$ cat src/rtl/ex_stage.sv
// Execute stage: ALU, branch target, destination select and an
// iterative 32-cycle shift-add multiplier behind a valid/ready output register.
module ex_stage (
    input  logic         clk,
    input  logic         reset,
    input  logic         id_ex_valid,
    output logic         id_ex_ready,
    input  logic [146:0] id_ex_bundle,
    output logic         ex_mem_valid,
    input  logic         ex_mem_ready,
    output logic [106:0] ex_mem_bundle,
    output logic         busy
);

    typedef struct packed {
        logic       branch;
        logic       mem_read;
        logic       mem_write;
        logic       reg_write;
        logic       mem_to_reg;
        logic       reg_dst;
        logic [1:0] alu_op;
        logic       alu_src;
    } ctrl_t;

    typedef struct packed {
        ctrl_t       ctrl;
        logic [31:0] npc;
        logic [31:0] rd1;
        logic [31:0] rd2;
        logic [31:0] sext;
        logic [4:0]  rt;
        logic [4:0]  rd;
    } id_ex_t;

    typedef struct packed {
        logic [1:0]  wb;
        logic [2:0]  m;
        logic [31:0] br_target;
        logic        zero;
        logic [31:0] alu_res;
        logic [31:0] rd2;
        logic [4:0]  dest;
    } ex_mem_t;

    typedef enum logic [1:0] {
        IDLE,
        MUL,
        HOLD
    } state_t;

    state_t      state_q;
    state_t      state_d;
    id_ex_t      in;
    ex_mem_t     new_res;
    ex_mem_t     mul_res;
    ex_mem_t     out_q;
    ex_mem_t     pend_q;
    logic        out_valid_q;
    logic [4:0]  cnt_q;
    logic [31:0] mcand_q;
    logic [31:0] mplier_q;
    logic [31:0] prod_q;
    logic [31:0] prod_next;
    logic [31:0] op_a;
    logic [31:0] op_b;
    logic [31:0] alu_res;
    logic [5:0]  funct;
    logic        is_r;
    logic        sel_add;
    logic        sel_sub;
    logic        sel_and;
    logic        sel_or;
    logic        sel_slt;
    logic        sel_mul;
    logic        can_take;
    logic        accept;
    logic        last;

    assign in            = id_ex_bundle;
    assign ex_mem_bundle = out_q;
    assign ex_mem_valid  = out_valid_q;

    assign op_a  = in.rd1;
    assign op_b  = in.ctrl.alu_src ? in.sext : in.rd2;
    assign funct = in.sext[5:0];
    assign is_r  = (in.ctrl.alu_op == 2'b10);

    assign sel_add = (in.ctrl.alu_op == 2'b00) || (is_r && funct == 6'h20);
    assign sel_sub = (in.ctrl.alu_op == 2'b01) || (is_r && funct == 6'h22);
    assign sel_and = is_r && (funct == 6'h24);
    assign sel_or  = is_r && (funct == 6'h25);
    assign sel_slt = (in.ctrl.alu_op == 2'b11) || (is_r && funct == 6'h2A);
    assign sel_mul = is_r && (funct == 6'h18);

    // Input is taken only in IDLE with the output slot free or draining now.
    assign can_take    = (state_q == IDLE) && (!out_valid_q || ex_mem_ready);
    assign id_ex_ready = can_take;
    assign accept      = id_ex_valid && can_take;

    assign last      = (cnt_q == 5'd31);
    assign prod_next = prod_q + (mplier_q[0] ? mcand_q : 32'd0);

    // Single-cycle ALU; mul and unknown functs fall through to zero.
    always_comb begin
        alu_res = '0;
        unique case (1'b1)
            sel_add: alu_res = op_a + op_b;
            sel_sub: alu_res = op_a - op_b;
            sel_and: alu_res = op_a & op_b;
            sel_or:  alu_res = op_a | op_b;
            sel_slt: alu_res = {31'd0, $signed(op_a) < $signed(op_b)};
            default: alu_res = '0;
        endcase
    end

    // Assemble the outgoing bundle for the instruction on the input.
    always_comb begin
        new_res           = '0;
        new_res.wb        = {in.ctrl.reg_write, in.ctrl.mem_to_reg};
        new_res.m         = {in.ctrl.branch, in.ctrl.mem_read,
                             in.ctrl.mem_write};
        new_res.br_target = in.npc + (in.sext << 2);
        new_res.zero      = (alu_res == 32'd0);
        new_res.alu_res   = alu_res;
        new_res.rd2       = in.rd2;
        new_res.dest      = in.ctrl.reg_dst ? in.rd : in.rt;
    end

    // Merge the finished product into the fields parked at mul accept.
    always_comb begin
        mul_res         = pend_q;
        mul_res.alu_res = prod_next;
        mul_res.zero    = (prod_next == 32'd0);
    end

    // State register.
    always_ff @(posedge clk or posedge reset) begin
        if (reset) begin
            state_q <= IDLE;
        end else begin
            state_q <= state_d;
        end
    end

    // Next-state logic and busy flag.
    always_comb begin
        state_d = state_q;
        busy    = 1'b0;
        unique case (state_q)
            IDLE: begin
                if (accept && sel_mul) begin
                    state_d = MUL;
                end
            end
            MUL: begin
                busy = 1'b1;
                if (last) begin
                    state_d = ex_mem_ready ? IDLE : HOLD;
                end
            end
            HOLD: begin
                if (ex_mem_ready) begin
                    state_d = IDLE;
                end
            end
            default: state_d = IDLE;
        endcase
    end

    // Output register, multiplier datapath and step counter.
    always_ff @(posedge clk or posedge reset) begin
        if (reset) begin
            out_valid_q <= 1'b0;
            out_q       <= '0;
            pend_q      <= '0;
            cnt_q       <= '0;
            mcand_q     <= '0;
            mplier_q    <= '0;
            prod_q      <= '0;
        end else if (state_q == MUL) begin
            prod_q   <= prod_next;
            mcand_q  <= mcand_q << 1;
            mplier_q <= mplier_q >> 1;
            cnt_q    <= cnt_q + 5'd1;
            if (last) begin
                out_q       <= mul_res;
                out_valid_q <= 1'b1;
            end
        end else if (accept) begin
            if (sel_mul) begin
                pend_q      <= new_res;
                mcand_q     <= op_a;
                mplier_q    <= op_b;
                prod_q      <= '0;
                cnt_q       <= '0;
                out_valid_q <= 1'b0;
            end else begin
                out_q       <= new_res;
                out_valid_q <= 1'b1;
            end
        end else if (out_valid_q && ex_mem_ready) begin
            out_valid_q <= 1'b0;
        end
    end

endmodule
$ cat config.mk
export PLATFORM = ihp-sg13g2
export DESIGN_NAME = ex_stage
export DESIGN_NICKNAME = d
export VERILOG_FILES = /design/src/rtl/ex_stage.sv
export SDC_FILE = /design/constraint.sdc
export NUM_CORES = 1
export LEC_CHECK = 0
export BUFFER_PORTS_ARGS = -buffer_cell sg13g2_buf_1
export CORE_ASPECT_RATIO = 1.5
export CORE_MARGIN = 20
export CORE_UTILIZATION = 30
export CTS_CLUSTER_DIAMETER = 50
export DETAILED_ROUTE_END_ITERATION = 16
export PLACE_DENSITY = 0.47
export SLEW_MARGIN = 20
export SYNTH_ARGS = -nofsm -noshare
export SYNTH_HDL_FRONTEND = slang
export SYNTH_SLANG_ARGS = --single-unit
$ cat constraint.sdc
create_clock -name clk -period 6.32 [get_ports clk]
set_clock_uncertainty 0.2 [all_clocks]
set_input_delay 0 -clock clk [delete_from_list [all_inputs] [get_ports clk]]
set_output_delay 0 -clock clk [all_outputs]
set_load 0.01 [all_outputs]
==> Word level (Yosys, flattened, before mapping) <==
Index checks and enable logic that the tools add are counted.
{ "op_classes": {"addsub": 5, "magnitude_cmp": 1, "eq_ne": 16, "n_mux": 31, "n_bitwise": 3, "reduce_logical": 27} }
{ "ops": {"columns": ["cell", "count"], "rows": [
  ["2-to-1 mux 107 bit", 4],
  ["2-to-1 mux 32 bit", 11],
  ["case mux 32 bit (5 select lines)", 1],
  ["adder 32 bit", 3],
  ["logical NOT 32 bit", 2],
  ["AND 32 bit", 1],
  ["less-than comparator 32 bit", 1],
  ["OR 32 bit", 1],
  ["subtractor 32 bit", 1],
  ["== test 6 bit (second input constant)", 5],
  ["2-to-1 mux 5 bit", 4],
  ["logical AND 1 bit", 10],
  ["AND reduction 3 bit", 3],
  ["2-to-1 mux 2 bit", 4],
  ["== test 2 bit (second input constant)", 3],
  ["== test 6 x 5 -> 1 bit (second input constant)", 1],
  ["2-to-1 mux 1 bit", 6],
  ["case mux 2 bit (3 select lines)", 1],
  ["adder 5 x 1 -> 5 bit (second input constant)", 1],
  ["== test 5 bit (second input constant)", 1],
  ["== test 2 x 1 -> 1 bit (second input constant)", 2],
  ["logical NOT 2 bit", 2],
  ["logical OR 1 bit", 4],
  ["!= test 2 x 1 -> 1 bit (second input constant)", 2],
  ["other kinds (6)", 9]
]} }
{ "word_totals": {"regBits": 285, "inputBits": 151, "out_inout_bits": 110, "elab_cells": 101} }

==> Logic depth before layout (Yosys ltp) <==
Gate-level depths: netlist (run 1).
{ "logic_depth": {"depth_word": 8, "ltp_mapped": 24, "depth_no_buf": 18} }

==> Least setup slack after synthesis (run 1) <==
No wires, ideal clock.
{ "synth_timing": {"path_type": "reg2reg", "from": "register mcand_q[2]", "to": "register out_q, in the netlist ex_mem_bundle[69]", "setup_time_ns": 0.121, "arrival_ns": 2.741, "required_time_ns": 5.999, "setup_slack_ns": 3.258, "stages_incl_launch_ff": 23, "path_buffers": 6, "synth_period_minus_slack_ns": 3.062, "path_cell_list": "dfrbpq_1 buf_8 or2_1 buf_8 a21oi_2 and4_1 buf_4 nor4_1 or4_1 buf_8 a221oi_1 buf_1 nor3_1 or4_1 buf_1 a21o_1 a221oi_1 xnor2_1 or4_1 nor4_1 nand3_1 or4_1 nand3_1"} }
{ "synth_via": {"elab_chain_len": 5} }
{ "synth_rtl": {"columns": ["element", "line_no", "text"], "rows": [
  ["start: declaration", "61", "logic [31:0] mcand_q;"],
  ["start signal: assignment", "183", "mcand_q <= mcand_q << 1;"],
  ["start signal: assignment", "193", "mcand_q <= op_a;"],
  ["2-to-1 mux 32 bit", "102", "assign prod_next = prod_q + (mplier_q[0] ? mcand_q : 32'd0);"],
  ["adder 32 bit", "102", null],
  ["logical NOT 32 bit", "134", "mul_res.zero = (prod_next == 32'd0);"],
  ["2-to-1 mux 107 bit", "186", "if (last) begin"],
  ["2-to-1 mux 107 bit", "181", "end else if (state_q == MUL) begin"],
  ["end signal: assignment", "187", "out_q <= mul_res;"],
  ["end signal: assignment", "199", "out_q <= new_res;"],
  ["end: declaration", "57", "ex_mem_t out_q;"]
]} }
No other way between the ends. The select of a mux whose other input is x is not followed.
A chain may end at the register's enable or synchronous reset.

==> Worst setup path after layout (run 1) <==
{ "layout_timing": {"from": "input port id_ex_bundle[10]", "to": "register pend_q, in the netlist mul_res[100]"} }
{ "layout_via": {"elab_chain_len": 3, "word_cells_on_any_way": 4, "cone_classes": "add/sub: 1; eq/ne: 1; reduce/logical: 2"} }
{ "layout_rtl": {"columns": ["element", "line_no", "text"], "rows": [
  ["start: declaration", "8", "input logic [146:0] id_ex_bundle,"],
  ["branches (longest 3 deep; another with adder 32 bit)", null, null],
  ["end signal: assignment", "192", "pend_q <= new_res;"],
  ["end: declaration", "58", "ex_mem_t pend_q;"]
]} }
Parallel ways; which one is timed is not known.

==> flow_metrics.env, run 1 <==
export IMPL_drive_gt1_share_pct=3.703
export IMPL_clock_path_buffers=3
export IMPL_crit_path_top_delay_cell="sg13g2_dlygate4sd3_1"
export IMPL_worst_pin_slew_ns=0.5741
export IMPL_routed_via_density=6.334
export IMPL_cts_buffers_inserted=58
export IMPL_worst_setup_path_end_kind="register"
export IMPL_boundaryPins=261
export IMPL_grt_pass1_vias=21720
export IMPL_drt_iter0_markers=1329
export IMPL_tap_cell_count=0
export IMPL_crit_fanout=6
export IMPL_pin_count_of_the_biggest_net_entering_global_routing=9
export IMPL_cts_repair_timing_setup_buffer_count=0
export IMPL_ys_top_cells_by_area="sg13g2_dfrbpq_1 (35%), sg13g2_o21ai_1 (8.8%), sg13g2_a21oi_1 (7.1%)"
export IMPL_final_hold_viol_count=0
export IMPL_totalNegativeSetupSlack_ns=0
export IMPL_timing_critical_path_cells="dlygate4sd3_1 -> buf_1 -> a22oi_1 -> or3_1 -> a221oi_1 -> or4_1 -> a221oi_1 -> o21ai_1 -> nor2_2 -> a221oi_1 -> a21oi_1 -> nor4_2 -> a21oi_2 -> o21ai_1 -> a22oi_1 -> a221oi_1 -> o21ai_1 -> dlygate4sd3_1 -> nand2_1 -> dlygate4sd3_1 -> o21ai_1"
export IMPL_flow_area_growth_from_synthesis_pct=16.79
export IMPL_detailedPlacementHpwl_um=92000
export IMPL_rows=118
export IMPL_core_area_sq_um=133200
export IMPL_postSynthAreaPerCell_sq_um=13.24
export IMPL_synthesis_instances=3041
export IMPL_syn_num_nets=3192
export IMPL_slowest_delay_ns=0.40
export IMPL_synth_area_sq_um=40270
export IMPL_postLayoutCoreUtil_pct=35.32
export IMPL_synth_top_area_cell="sg13g2_dfrbpq_1"
export IMPL_hp_class="in -> reg"
export IMPL_finalSetupViolations=0
export IMPL_netSwitchingFraction_pct=29.90
export IMPL_drc=0
export IMPL_xor_xnor_share_of_the_synthesized_area_pct=6.055
export IMPL_comb_power_share_pct=28.5
export IMPL_place_port_buffers=260
export IMPL_cts_htree_levels=3
export IMPL_power_share_clock_pct=30.2
export IMPL_achievable_frequency_mhz=228.4
export IMPL_insertion_delay_ns=0.30
export IMPL_clock_tree_from_tritoncts="built"
export IMPL_num_antenna_cells=0
export IMPL_route_antenna_remaining_nets=0
export IMPL_timing_max_transition_violations_final=0
export IMPL_detailroute_via_count=21900
export IMPL_die_h_um=488.7
export IMPL_power_frac_seq_pct=41.3
export IMPL_gp_congestion=0.5348
export IMPL_fp_dieW_um=339.2
export IMPL_compound_gate_fraction_of_synth_area_pct=21.70
export IMPL_antenna_found_initial=0
export IMPL_internal_power_mw=5.656
export IMPL_vdd_drop_max_v=0.008759
export IMPL_layout_min_cycle_time_ns=4.378
export IMPL_status="complete, no violations"
export IMPL_max_slew_margin_pct=77.10
export IMPL_synth_lib_cells_used_distinct=38
export IMPL_clock_transition_at_the_registers_of_the_reported_paths_ns=0.03
export IMPL_worstSetupPathType="in -> reg"
export IMPL_groute_usage_overall_pct=8.628
export IMPL_yosysSeqAreaShare_pct=34.67
export IMPL_synth_simple_gate_area_share_pct=23.85
export IMPL_routed_wire_length_per_instance_um=32.45
export IMPL_ys_warn_count=1
export IMPL_power_switching_mw=2.414
export IMPL_cellPowerDensity_nw_per_um2=171.7
export IMPL_clock_root_buffer="sg13g2_buf_16"
export IMPL_first_pass_iteration_count_of_the_detailed_router=5
export IMPL_cts_sinks=285
export IMPL_rsz0062_at_grt="false"
export IMPL_largest_family_of_logic_cells_by_synthesized_area="simple AND/OR/NAND/NOR gates"
export IMPL_crit_required_ns=6.30
export IMPL_synthMuxAreaShare_pct=4.145
export IMPL_synth_seq_cells=285
export IMPL_fill_cells=8834
export IMPL_timing_critical_path_from_type="primary input"
export IMPL_route_final_wire_length_um=112200
export IMPL_worstPathArrival_ns=4.35
export IMPL_num_nets_final=3570
export IMPL_timing_final_crit_share_pct=69.26
export IMPL_cap_viol_max_count=0
export IMPL_initial_cell_density_of_the_core_pct=30.24
export IMPL_first_pass_grt_wire_length_um=164000
export IMPL_synth_top_cell_area_share_pct=34.67
export IMPL_die_area_sq_um=165800
export IMPL_fanout_violations=0
export IMPL_leakagePower_nw=5623
export IMPL_globalRoute_totalOverflow=0
## critical path: cells and delay by family
kind	cells	cell delay [ns]
and+or+nand+nor	5	0.79
AOI/OAI and AO/OA	12	2.28
buffers and inverters	4	1.29
## cells in the final DEF, fill, tap and decap left out, types with 11 or more instances in the layout
master	synthesis	routed
sg13g2_xor2_1	45	45
sg13g2_inv_2	3	12
sg13g2_a21oi_1	314	314
sg13g2_a21oi_2	11	11
sg13g2_mux2_1	92	92
sg13g2_or2_1	46	46
sg13g2_nand2b_1	50	50
sg13g2_nand2_1	372	372
sg13g2_or3_1	12	12
sg13g2_buf_1	275	520
sg13g2_a21o_1	74	74
sg13g2_nand4_1	22	22
sg13g2_nand3b_1	12	12
sg13g2_nor2_1	258	258
sg13g2_buf_16	1	72
sg13g2_inv_1	98	105
sg13g2_a22oi_1	44	44
sg13g2_and2_1	124	124
sg13g2_xnor2_1	123	123
sg13g2_dfrbpq_1	285	285
sg13g2_nand3_1	90	90
sg13g2_o21ai_1	389	389
sg13g2_nor3_1	58	58
sg13g2_nor4_1	17	17
sg13g2_a221oi_1	53	53
sg13g2_nor2b_1	24	24
sg13g2_dlygate4sd3_1	0	170
## synthesized netlist by cell type
| library cell | number |
|---|---|
| sg13g2_nor3_1 | 58 |
| sg13g2_or3_1 | 12 |
| sg13g2_a221oi_1 | 53 |
| sg13g2_and3_1 | 10 |
| sg13g2_nor2b_1 | 24 |
| sg13g2_nand2b_2 | 2 |
| sg13g2_buf_2 | 49 |
| sg13g2_nor4_1 | 17 |
| sg13g2_nand2b_1 | 50 |
| sg13g2_inv_1 | 98 |
| sg13g2_or2_1 | 46 |
| sg13g2_a21oi_1 | 314 |
| sg13g2_buf_8 | 15 |
| sg13g2_o21ai_1 | 389 |
| sg13g2_nand3b_1 | 12 |
| sg13g2_and3_2 | 1 |
| sg13g2_a22oi_1 | 44 |
| sg13g2_buf_16 | 1 |
| sg13g2_nand4_1 | 22 |
| sg13g2_inv_2 | 3 |
| sg13g2_nand2_1 | 372 |
| sg13g2_nand3_1 | 90 |
| sg13g2_mux2_1 | 92 |
| sg13g2_a21oi_2 | 11 |
| sg13g2_buf_4 | 32 |
| sg13g2_buf_1 | 275 |
| sg13g2_nor3_2 | 5 |
| sg13g2_or4_1 | 10 |
| sg13g2_a21o_2 | 1 |
| sg13g2_xnor2_1 | 123 |
| sg13g2_nor2_1 | 258 |
| sg13g2_nor2_2 | 9 |
| sg13g2_a21o_1 | 74 |
| sg13g2_dfrbpq_1 | 285 |
| sg13g2_xor2_1 | 45 |
| sg13g2_and4_1 | 10 |
| sg13g2_and2_1 | 124 |
| sg13g2_nor4_2 | 5 |
## flip-flops by register name (all words and copies together), names as in the netlist
register	cells
state_q	2
mul_res	74
mplier_q	32
prod_q	32
mcand_q	32
ex_mem_bundle	107
ex_mem_valid	1
cnt_q	5
## cell families (layout without fill, tap and decap cells)
family | count (synthesis) | in the layout
simple gates | 1137 | 1137
compound gates | 886 | 886
buf+inv | 473 | 889
flops | 285 | 285
xor+xnor | 168 | 168
mux | 92 | 92
## area by class of cell
type / count / area (sq um) / share of cell area (%)
clock buffers: 75 / 3337 / 7.094
repair buffers: 690 / 6550 / 13.93
inverters: 101 / 555.2 / 1.180
clock inverters: 23 / 179.6 / 0.3819
flip-flops and latches: 285 / 13960 / 29.68
multi-input cells: 2283 / 22450 / 47.74
## metrics by stage
step / instance area [sq um] / setup WS [ns] / hold slack, ns / total power [mW] / instances
after global routing: 47040 / 1.653 / 0.009797 / 8.491 / 3457
after detailed placement: 40740 / 2.107 / -0.04168 / 5.565 / 3189
after floorplan: 40270 / 1.103 / -0.1473 / 5.035 / 3041
after CTS: 47040 / 1.966 / 0.002337 / 8.117 / 3457
after global placement: 40740 / 2.171 / -0.02435 / 5.575 / 3189
final: 47040 / 1.943 / 0.06436 / 8.076 / 3457
## power groups by stage
| stage | sequential [mW] | clock, mW | combinational [mW] |
|---|---|---|---|
| after floorplan | 3.24 | 0 | 1.80 |
| after global placement | 3.36 | 0 | 2.22 |
| after detailed placement | 3.36 | 0 | 2.21 |
| after CTS | 3.34 | 2.46 | 2.32 |
| after global routing | 3.38 | 2.54 | 2.57 |
| final | 3.34 | 2.44 | 2.30 |
## path summary, 6_finish.rpt
kind | end | slack, ns | start | cells past startpoint
max in group asynchronous | ex_mem_bundle[2] | 4.08 | reset | 9
min reg2reg | mplier_q[10] | 0.08 | mplier_q[11] | 2
max reg2reg | ex_mem_bundle[69] | 2.40 | mplier_q[0] | 18
max | mul_res[100] | 1.94 | id_ex_bundle[10] | 21
min in group asynchronous | ex_mem_bundle[16] | 0.24 | reset | 3
min | ex_mem_bundle[84] | 0.06 | id_ex_bundle[21] | 7
## timing repair
item                                   CTS  global route
endpoints found under the hold margin  187             0
gates resized for setup                  0             0
hold buffers                           170             0
## per-layer routing
metal,part of all wire (%),global-route usage [%],wire length [um],up-vias
Metal1,-,-,-,11270
Metal2,54,22.12,60150,10150
Metal3,43,13.15,47930,465
Metal4,3.7,0.2104,4096,4
Metal5,0.015,0,17,-
No activity file was read; power rests on OpenSTA's default activity.
==> inputs of run 2 (changes only) <==
--- a/config.mk
+++ b/config.mk
@@ -5,13 +5,14 @@
 export SDC_FILE = /design/constraint.sdc
 export NUM_CORES = 1
 export LEC_CHECK = 0
+export ABC_AREA = 1
 export BUFFER_PORTS_ARGS = -buffer_cell sg13g2_buf_1
 export CORE_ASPECT_RATIO = 1.5
 export CORE_MARGIN = 20
 export CORE_UTILIZATION = 30
 export CTS_CLUSTER_DIAMETER = 50
 export DETAILED_ROUTE_END_ITERATION = 16
-export PLACE_DENSITY = 0.47
+export PLACE_DENSITY = 0.48
 export SLEW_MARGIN = 20
 export SYNTH_ARGS = -nofsm -noshare
 export SYNTH_HDL_FRONTEND = slang
==> constraint.sdc (replaced) <==
create_clock -name clk -period 4.58 [get_ports clk]
set_clock_uncertainty 0.2 [all_clocks]
set_input_delay 0 -clock clk [delete_from_list [all_inputs] [get_ports clk]]
set_output_delay 0 -clock clk [all_outputs]
set_load 0.01 [all_outputs]
==> flow_metrics.env, run 2 <==
export IMPL_routed_via_density=5.835
export IMPL_detailedPlacementHpwl_um=76840
export IMPL_rows=110
export IMPL_flow_area_growth_from_synthesis_pct=24.79
export IMPL_worstSetupPathType="in -> reg"
export IMPL_synthTopCellsByCount="sg13g2_nand2_1 (528), sg13g2_inv_1 (360), sg13g2_o21ai_1 (344)"
export IMPL_dp_cells=3171
export IMPL_crit_fanout=5
export IMPL_initial_cell_density_of_the_core_pct=30.33
export IMPL_final_hold_viol_count=0
export IMPL_synth_top_cell_area_share_pct=39.56
export IMPL_postLayoutCoreUtil_pct=37.85
export IMPL_insertion_delay_ns=0.30
export IMPL_first_pass_iteration_count_of_the_detailed_router=5
export IMPL_timing_final_crit_share_pct=93.02
export IMPL_cap_viol_max_count=0
export IMPL_die_area_sq_um=147300
export IMPL_finalNonFillerCells=3462
export IMPL_grt_pass1_vias=20410
export IMPL_timing_critical_path_from_type="primary input"
export IMPL_synth_seq_cells=285
export IMPL_worst_pin_slew_ns=0.5150
export IMPL_tap_cell_count=0
export IMPL_fanout_violations=0
export IMPL_drive_gt1_share_pct=6.759
export IMPL_mostFrequentLayoutCell="sg13g2_nand2_1"
export IMPL_route_antenna_remaining_nets=0
export IMPL_crit_required_ns=4.55
export IMPL_totalNegativeSetupSlack_ns=0
export IMPL_cellPowerDensity_nw_per_um2=231.8
export IMPL_layout_min_cycle_time_ns=4.260
export IMPL_fp_dieW_um=320.1
export IMPL_route_final_wire_length_um=94900
export IMPL_syn_num_nets=3002
export IMPL_synth_lib_cells_used_distinct=37
export IMPL_groute_usage_overall_pct=8.291
export IMPL_critical_path_top_cell_by_count="sg13g2_nand2_2"
export IMPL_synth_top_area_cell="sg13g2_dfrbpq_1"
export IMPL_synthesis_instances=2851
export IMPL_cts_buffers_inserted=61
export IMPL_clock_root_buffer="sg13g2_buf_16"
export IMPL_antenna_found_initial=1
export IMPL_fill_cells=7715
export IMPL_detailroute_via_count=20200
export IMPL_fin_area_sq_um=44040
export IMPL_place_port_buffers=260
export IMPL_hp_class="in -> reg"
export IMPL_crit_path_top_delay_cell="sg13g2_dlygate4sd3_1"
export IMPL_ys_warn_count=1
export IMPL_leakagePower_nw=4746
export IMPL_die_h_um=460.1
export IMPL_finalSetupViolations=0
export IMPL_core_area_sq_um=116400
export IMPL_postSynthAreaPerCell_sq_um=12.38
export IMPL_layout_cells_most_common_list="sg13g2_nand2_1 (528), sg13g2_buf_1 (485), sg13g2_inv_1 (363), sg13g2_o21ai_1 (344), sg13g2_nor2_1 (330)"
export IMPL_preCtsSetupSlack_ns=0.8287
export IMPL_status="complete, no violations"
export IMPL_slowest_delay_ns=0.37
export IMPL_layout_setup_ws_ns=0.3198
export IMPL_num_antenna_cells=0
export IMPL_boundaryPins=261
export IMPL_drc=0
export IMPL_num_nets_final=3576
export IMPL_first_pass_grt_wire_length_um=142100
export IMPL_placement_cell_area_sq_um=37220
export IMPL_totalPowerFinal_mw=10.21
export IMPL_critPathBufInv=4
export IMPL_cts_sinks=285
export IMPL_ys_top_cells_by_area="sg13g2_dfrbpq_1 (40%), sg13g2_nand2_1 (11%), sg13g2_o21ai_1 (8.8%)"
export IMPL_worst_setup_path_end_kind="register"
export IMPL_max_slew_margin_pct=79.46
export IMPL_gp_congestion=0.5477
export IMPL_critical_path_top_delay_family="simple AND/OR/NAND/NOR gates"
export IMPL_worstPathArrival_ns=4.23
export IMPL_synth_area_sq_um=35290
export IMPL_achievable_frequency_mhz=234.7
export IMPL_yosysSeqAreaShare_pct=39.56
export IMPL_routed_wire_length_per_instance_um=27.41
export IMPL_clock_transition_at_the_registers_of_the_reported_paths_ns=0.02
export IMPL_drt_iter0_markers=981
export IMPL_clock_path_buffers=3
export IMPL_clock_tree_from_tritoncts="built"
export IMPL_largest_reg_flops=107
export IMPL_post_synth_top_count_cell="sg13g2_nand2_1"
export IMPL_rsz0062_at_grt="false"
export IMPL_holdWs_ns=0.009198
export IMPL_pin_count_of_the_biggest_net_entering_global_routing=9
export IMPL_timing_max_transition_violations_final=0
export IMPL_globalRoute_totalOverflow=0
export IMPL_vdd_drop_max_v=0.007912
export IMPL_cts_htree_levels=3
export IMPL_ys_dominant_reg_cell="sg13g2_dfrbpq_1"
==> run 2: cell families after synthesis <==
| logic type | synth area share (%) |
|---|---|
| AND/OR/NAND/NOR | 29.10 |
| buffers and inverters | 10.42 |
| AO/OA/AOI/OAI | 18.68 |
| multiplexers | 0.5141 |
| XOR/XNOR | 1.727 |
| flip-flops | 39.56 |
==> run 2: layout make-up <==
cell class / instances / area (sq um) / share of cell area, %
inverter: 375 / 2085 / 4.733
clock buffer: 82 / 3545 / 8.050
sequential: 285 / 13960 / 31.70
timing repair buffer: 676 / 6639 / 15.07
clock inverter: 18 / 156.0 / 0.3543
multi-input combinational: 2026 / 17660 / 40.09
==> run 2: path summary, 6_finish.rpt <==
path	start	end	slack (ns)	cells past startpoint
worst min register to register	mcand_q[24]	mcand_q[24]	0.09	2
worst min-delay path	id_ex_bundle[30]	mplier_q[20]	0.009	7
min in group asynchronous	reset	ex_mem_bundle[44]	0.16	3
max in group asynchronous	reset	ex_mem_bundle[32]	2.76	8
worst max register to register	mplier_q[0]	ex_mem_bundle[69]	1.00	31
worst max-delay path	id_ex_bundle[11]	mul_res[101]	0.32	38
==> run 2: per-layer routing <==
layer / GRT usage (%) / routed length (um) / vias up
Metal1: - / - / 10540
Metal2: 20.45 / 49090 / 9244
Metal3: 13.21 / 42580 / 421
Metal4: 0.2554 / 3227 / 0
Metal5: 0 / 0 / -
==> run 2: worst register-to-register path, delay by kind of cell, from the launching register on <==
kind / cells / stage delay [ns]
AND/OR/NAND/NOR: 27 / 2.51
AO/OA/AOI/OAI: 2 / 0.22
XOR/XNOR: 1 / 0.11
flip-flops: 1 / 0.25
buffers and inverters: 1 / 0.18
==> run 2: power by group <==
| group | switching [mW] | internal (mW) |
|---|---|---|
| logic | 1.32 | 0.835 |
| clock network | 1.03 | 2.49 |
| registers | 0.262 | 4.26 |
| total | 2.62 | 7.59 |
==> run 2: repair_timing <==
action / CTS / global route
endpoints found under the hold margin: 203 / 0
gates resized for setup: 0 / 0
hold buffers: 191 / 0
setup buffers: 0 / 0
==> inputs of run 3 (changes only) <==
--- a/config.mk
+++ b/config.mk
@@ -7,12 +7,14 @@
 export LEC_CHECK = 0
 export ABC_AREA = 1
 export BUFFER_PORTS_ARGS = -buffer_cell sg13g2_buf_1
+export CELL_PAD_IN_SITES_DETAIL_PLACEMENT = 1
+export CELL_PAD_IN_SITES_GLOBAL_PLACEMENT = 1
 export CORE_ASPECT_RATIO = 1.5
 export CORE_MARGIN = 20
 export CORE_UTILIZATION = 30
 export CTS_CLUSTER_DIAMETER = 50
 export DETAILED_ROUTE_END_ITERATION = 16
-export PLACE_DENSITY = 0.48
+export PLACE_DENSITY = 0.59
 export SLEW_MARGIN = 20
 export SYNTH_ARGS = -nofsm -noshare
 export SYNTH_HDL_FRONTEND = slang
==> flow_metrics.env, run 3 (synthesized netlist as in run 2, its figures left out) <==
export IMPL_route_final_wire_length_um=103700
export IMPL_layout_min_cycle_time_ns=4.204
export IMPL_layout_cells_most_common_list="sg13g2_nand2_1 (528), sg13g2_buf_1 (481), sg13g2_inv_1 (369), sg13g2_o21ai_1 (344), sg13g2_nor2_1 (330)"
export IMPL_fanout_violations=0
export IMPL_netSwitchingFraction_pct=26.58
export IMPL_first_pass_iteration_count_of_the_detailed_router=5
export IMPL_r2r_start="mplier_q[0]"
export IMPL_totalNegativeSetupSlack_ns=0
export IMPL_insertion_delay_ns=0.29
export IMPL_crit_required_ns=4.55
export IMPL_drive_gt1_share_pct=6.430
export IMPL_finalSetupViolations=0
export IMPL_comb_power_share_pct=22.5
export IMPL_crit_fanout=3
export IMPL_worst_pin_slew_ns=0.4259
export IMPL_pin_count_of_the_biggest_net_entering_global_routing=9
export IMPL_gp_congestion=0.5293
export IMPL_tap_cell_count=0
export IMPL_boundaryPins=261
export IMPL_power_frac_seq_pct=45.9
export IMPL_detailedPlacementHpwl_um=84390
export IMPL_r2r_slack_ns=0.91
export IMPL_antenna_found_initial=0
export IMPL_power_switching_mw=2.617
export IMPL_r2r_end="ex_mem_bundle[69]"
export IMPL_crit_path_top_delay_cell="sg13g2_dlygate4sd3_1"
export IMPL_layout_setup_ws_ns=0.3764
export IMPL_clock_transition_at_the_registers_of_the_reported_paths_ns=0.02
export IMPL_globalRoute_totalOverflow=0
export IMPL_worstSetupPathType="in -> reg"
export IMPL_drt_iter0_markers=886
export IMPL_flow_area_growth_from_synthesis_pct=22.66
export IMPL_internal_power_mw=7.226
export IMPL_fp_dieW_um=320.1
export IMPL_critical_path_top_cell_by_count="sg13g2_nand2_2"
export IMPL_detailroute_via_count=20440
export IMPL_core_area_sq_um=116400
export IMPL_critical_path_cell_count=38
export IMPL_largest_reg_flops=107
export IMPL_cts_repair_timing_setup_buffer_count=0
export IMPL_clock_path_buffers=3
export IMPL_first_pass_grt_wire_length_um=155200
export IMPL_cap_viol_max_count=0
export IMPL_global_route_usage_metal3_pct=13.60
export IMPL_final_hold_viol_count=0
export IMPL_dp_cells=3168
export IMPL_power_share_clock_pct=31.6
export IMPL_cts_sinks=285
export IMPL_grt_util_metal2_pct=23.76
export IMPL_holdWs_ns=0.03972
export IMPL_critical_path_top_delay_family="simple AND/OR/NAND/NOR gates"
export IMPL_grt_pass1_vias=21290
export IMPL_slowest_delay_ns=0.38
export IMPL_routed_via_density=5.947
export IMPL_max_slew_margin_pct=83.01
export IMPL_status="complete, no violations"
export IMPL_rows=110
export IMPL_cts_buffers_inserted=57
export IMPL_timing_max_transition_violations_final=0
export IMPL_initial_cell_density_of_the_core_pct=30.33
export IMPL_die_h_um=460.1
export IMPL_num_nets_final=3555
export IMPL_rsz0062_at_grt="false"
export IMPL_num_antenna_cells=0
export IMPL_vdd_drop_max_v=0.007724
export IMPL_worstPathArrival_ns=4.17
export IMPL_timing_critical_path_to="mul_res[101]"
export IMPL_finalNonFillerCells=3437
export IMPL_drc=0
export IMPL_mostFrequentLayoutCell="sg13g2_nand2_1"
export IMPL_worst_setup_path_end_kind="register"
export IMPL_routed_wire_length_per_instance_um=30.18
export IMPL_timing_critical_path_from_type="primary input"
export IMPL_achievable_frequency_mhz=237.9
export IMPL_timing_reg2reg_worst_path_depth=32
export IMPL_leakagePower_nw=4492
export IMPL_clock_root_buffer="sg13g2_buf_16"
export IMPL_cellPowerDensity_nw_per_um2=227.5
export IMPL_worstSetupStartpoint="id_ex_bundle[109]"
export IMPL_cts_htree_levels=3
export IMPL_hp_class="in -> reg"
export IMPL_gr_max_usage_layer="Metal2"
export IMPL_critPathBufInv=4
export IMPL_preCtsSetupSlack_ns=0.7224
export IMPL_timing_final_crit_share_pct=91.78
export IMPL_route_antenna_remaining_nets=0
export IMPL_place_port_buffers=260
export IMPL_globalRoutemetal4Util_pct=0.03774
export IMPL_groute_usage_overall_pct=9.083
export IMPL_die_area_sq_um=147300
export IMPL_totalPowerFinal_mw=9.848
export IMPL_clock_tree_from_tritoncts="built"
==> run 3: cell types whose count changed in the layout (fill, tap and decap cells not counted) <==
cell	before	now
sg13g2_inv_4	10	7
sg13g2_buf_16	74	62
sg13g2_buf_2	0	1
sg13g2_inv_2	19	18
sg13g2_inv_1	363	369
sg13g2_buf_8	8	10
sg13g2_buf_1	485	481
sg13g2_dlygate4sd3_1	191	177
==> run 3: timing repair <==
item                      4_1_cts  5_1_grt
hold buffers                  177        0
gates resized for setup         0        0
hold endpoints to repair      185        0
==> run 3: area by class of cell <==
type	instances	area, sq um
timing repair buffer	659	6390
inverter	375	2085
sequential	285	13960
multi-input combinational	2026	17660
clock buffer	72	3048
fill	8685	73070
clock inverter	20	148.8
==> run 3: tightest hold or removal path, delay by kind of cell <==
kind	cells	cell delay, ns
simple gates	3	0.20
buf+inv	2	0.19
compound gates	2	0.10
==> run 3: worst min path at each step <==
stage	start	endpoint	slack (ns)	cells after the start
after floorplan	id_ex_bundle[74]	mcand_q[0]	-0.1	2
after global placement	id_ex_bundle[107]	mul_res[71]	0.0007	3
after detailed placement	id_ex_bundle[106]	mul_res[70]	0.0003	3
after CTS	id_ex_bundle[24]	mul_res[86]	0.0003	8
after global routing	id_ex_bundle[117]	mul_res[82]	0.03	6
final	id_ex_bundle[11]	mplier_q[1]	0.04	7
==> run 3: power by group through the flow <==
stage	Combinational, mW	Clock [mW]	Sequential (mW)
finish	2.22	3.11	4.52
global route	2.50	3.25	4.57
CTS	2.24	3.14	4.53
detailed placement	2.11	0	4.55
global placement	2.06	0	4.54
floorplan	1.38	0	4.53
==> run 3: through the flow <==
stage,utilization [%],cell area (sq um)
after CTS,37.20,43290
after floorplan,-,35300
after global placement,31.97,37200
after global routing,37.20,43290
after detailed placement,31.97,37200
final,37.20,43290
==> run 3: metal layers <==
| layer | vias up | routed length [um] |
|---|---|---|
| Metal4 | 0 | 2387 |
| Metal2 | 9625 | 57300 |
| Metal1 | 10490 | - |
| Metal5 | - | 0 |
| Metal3 | 326 | 44040 |
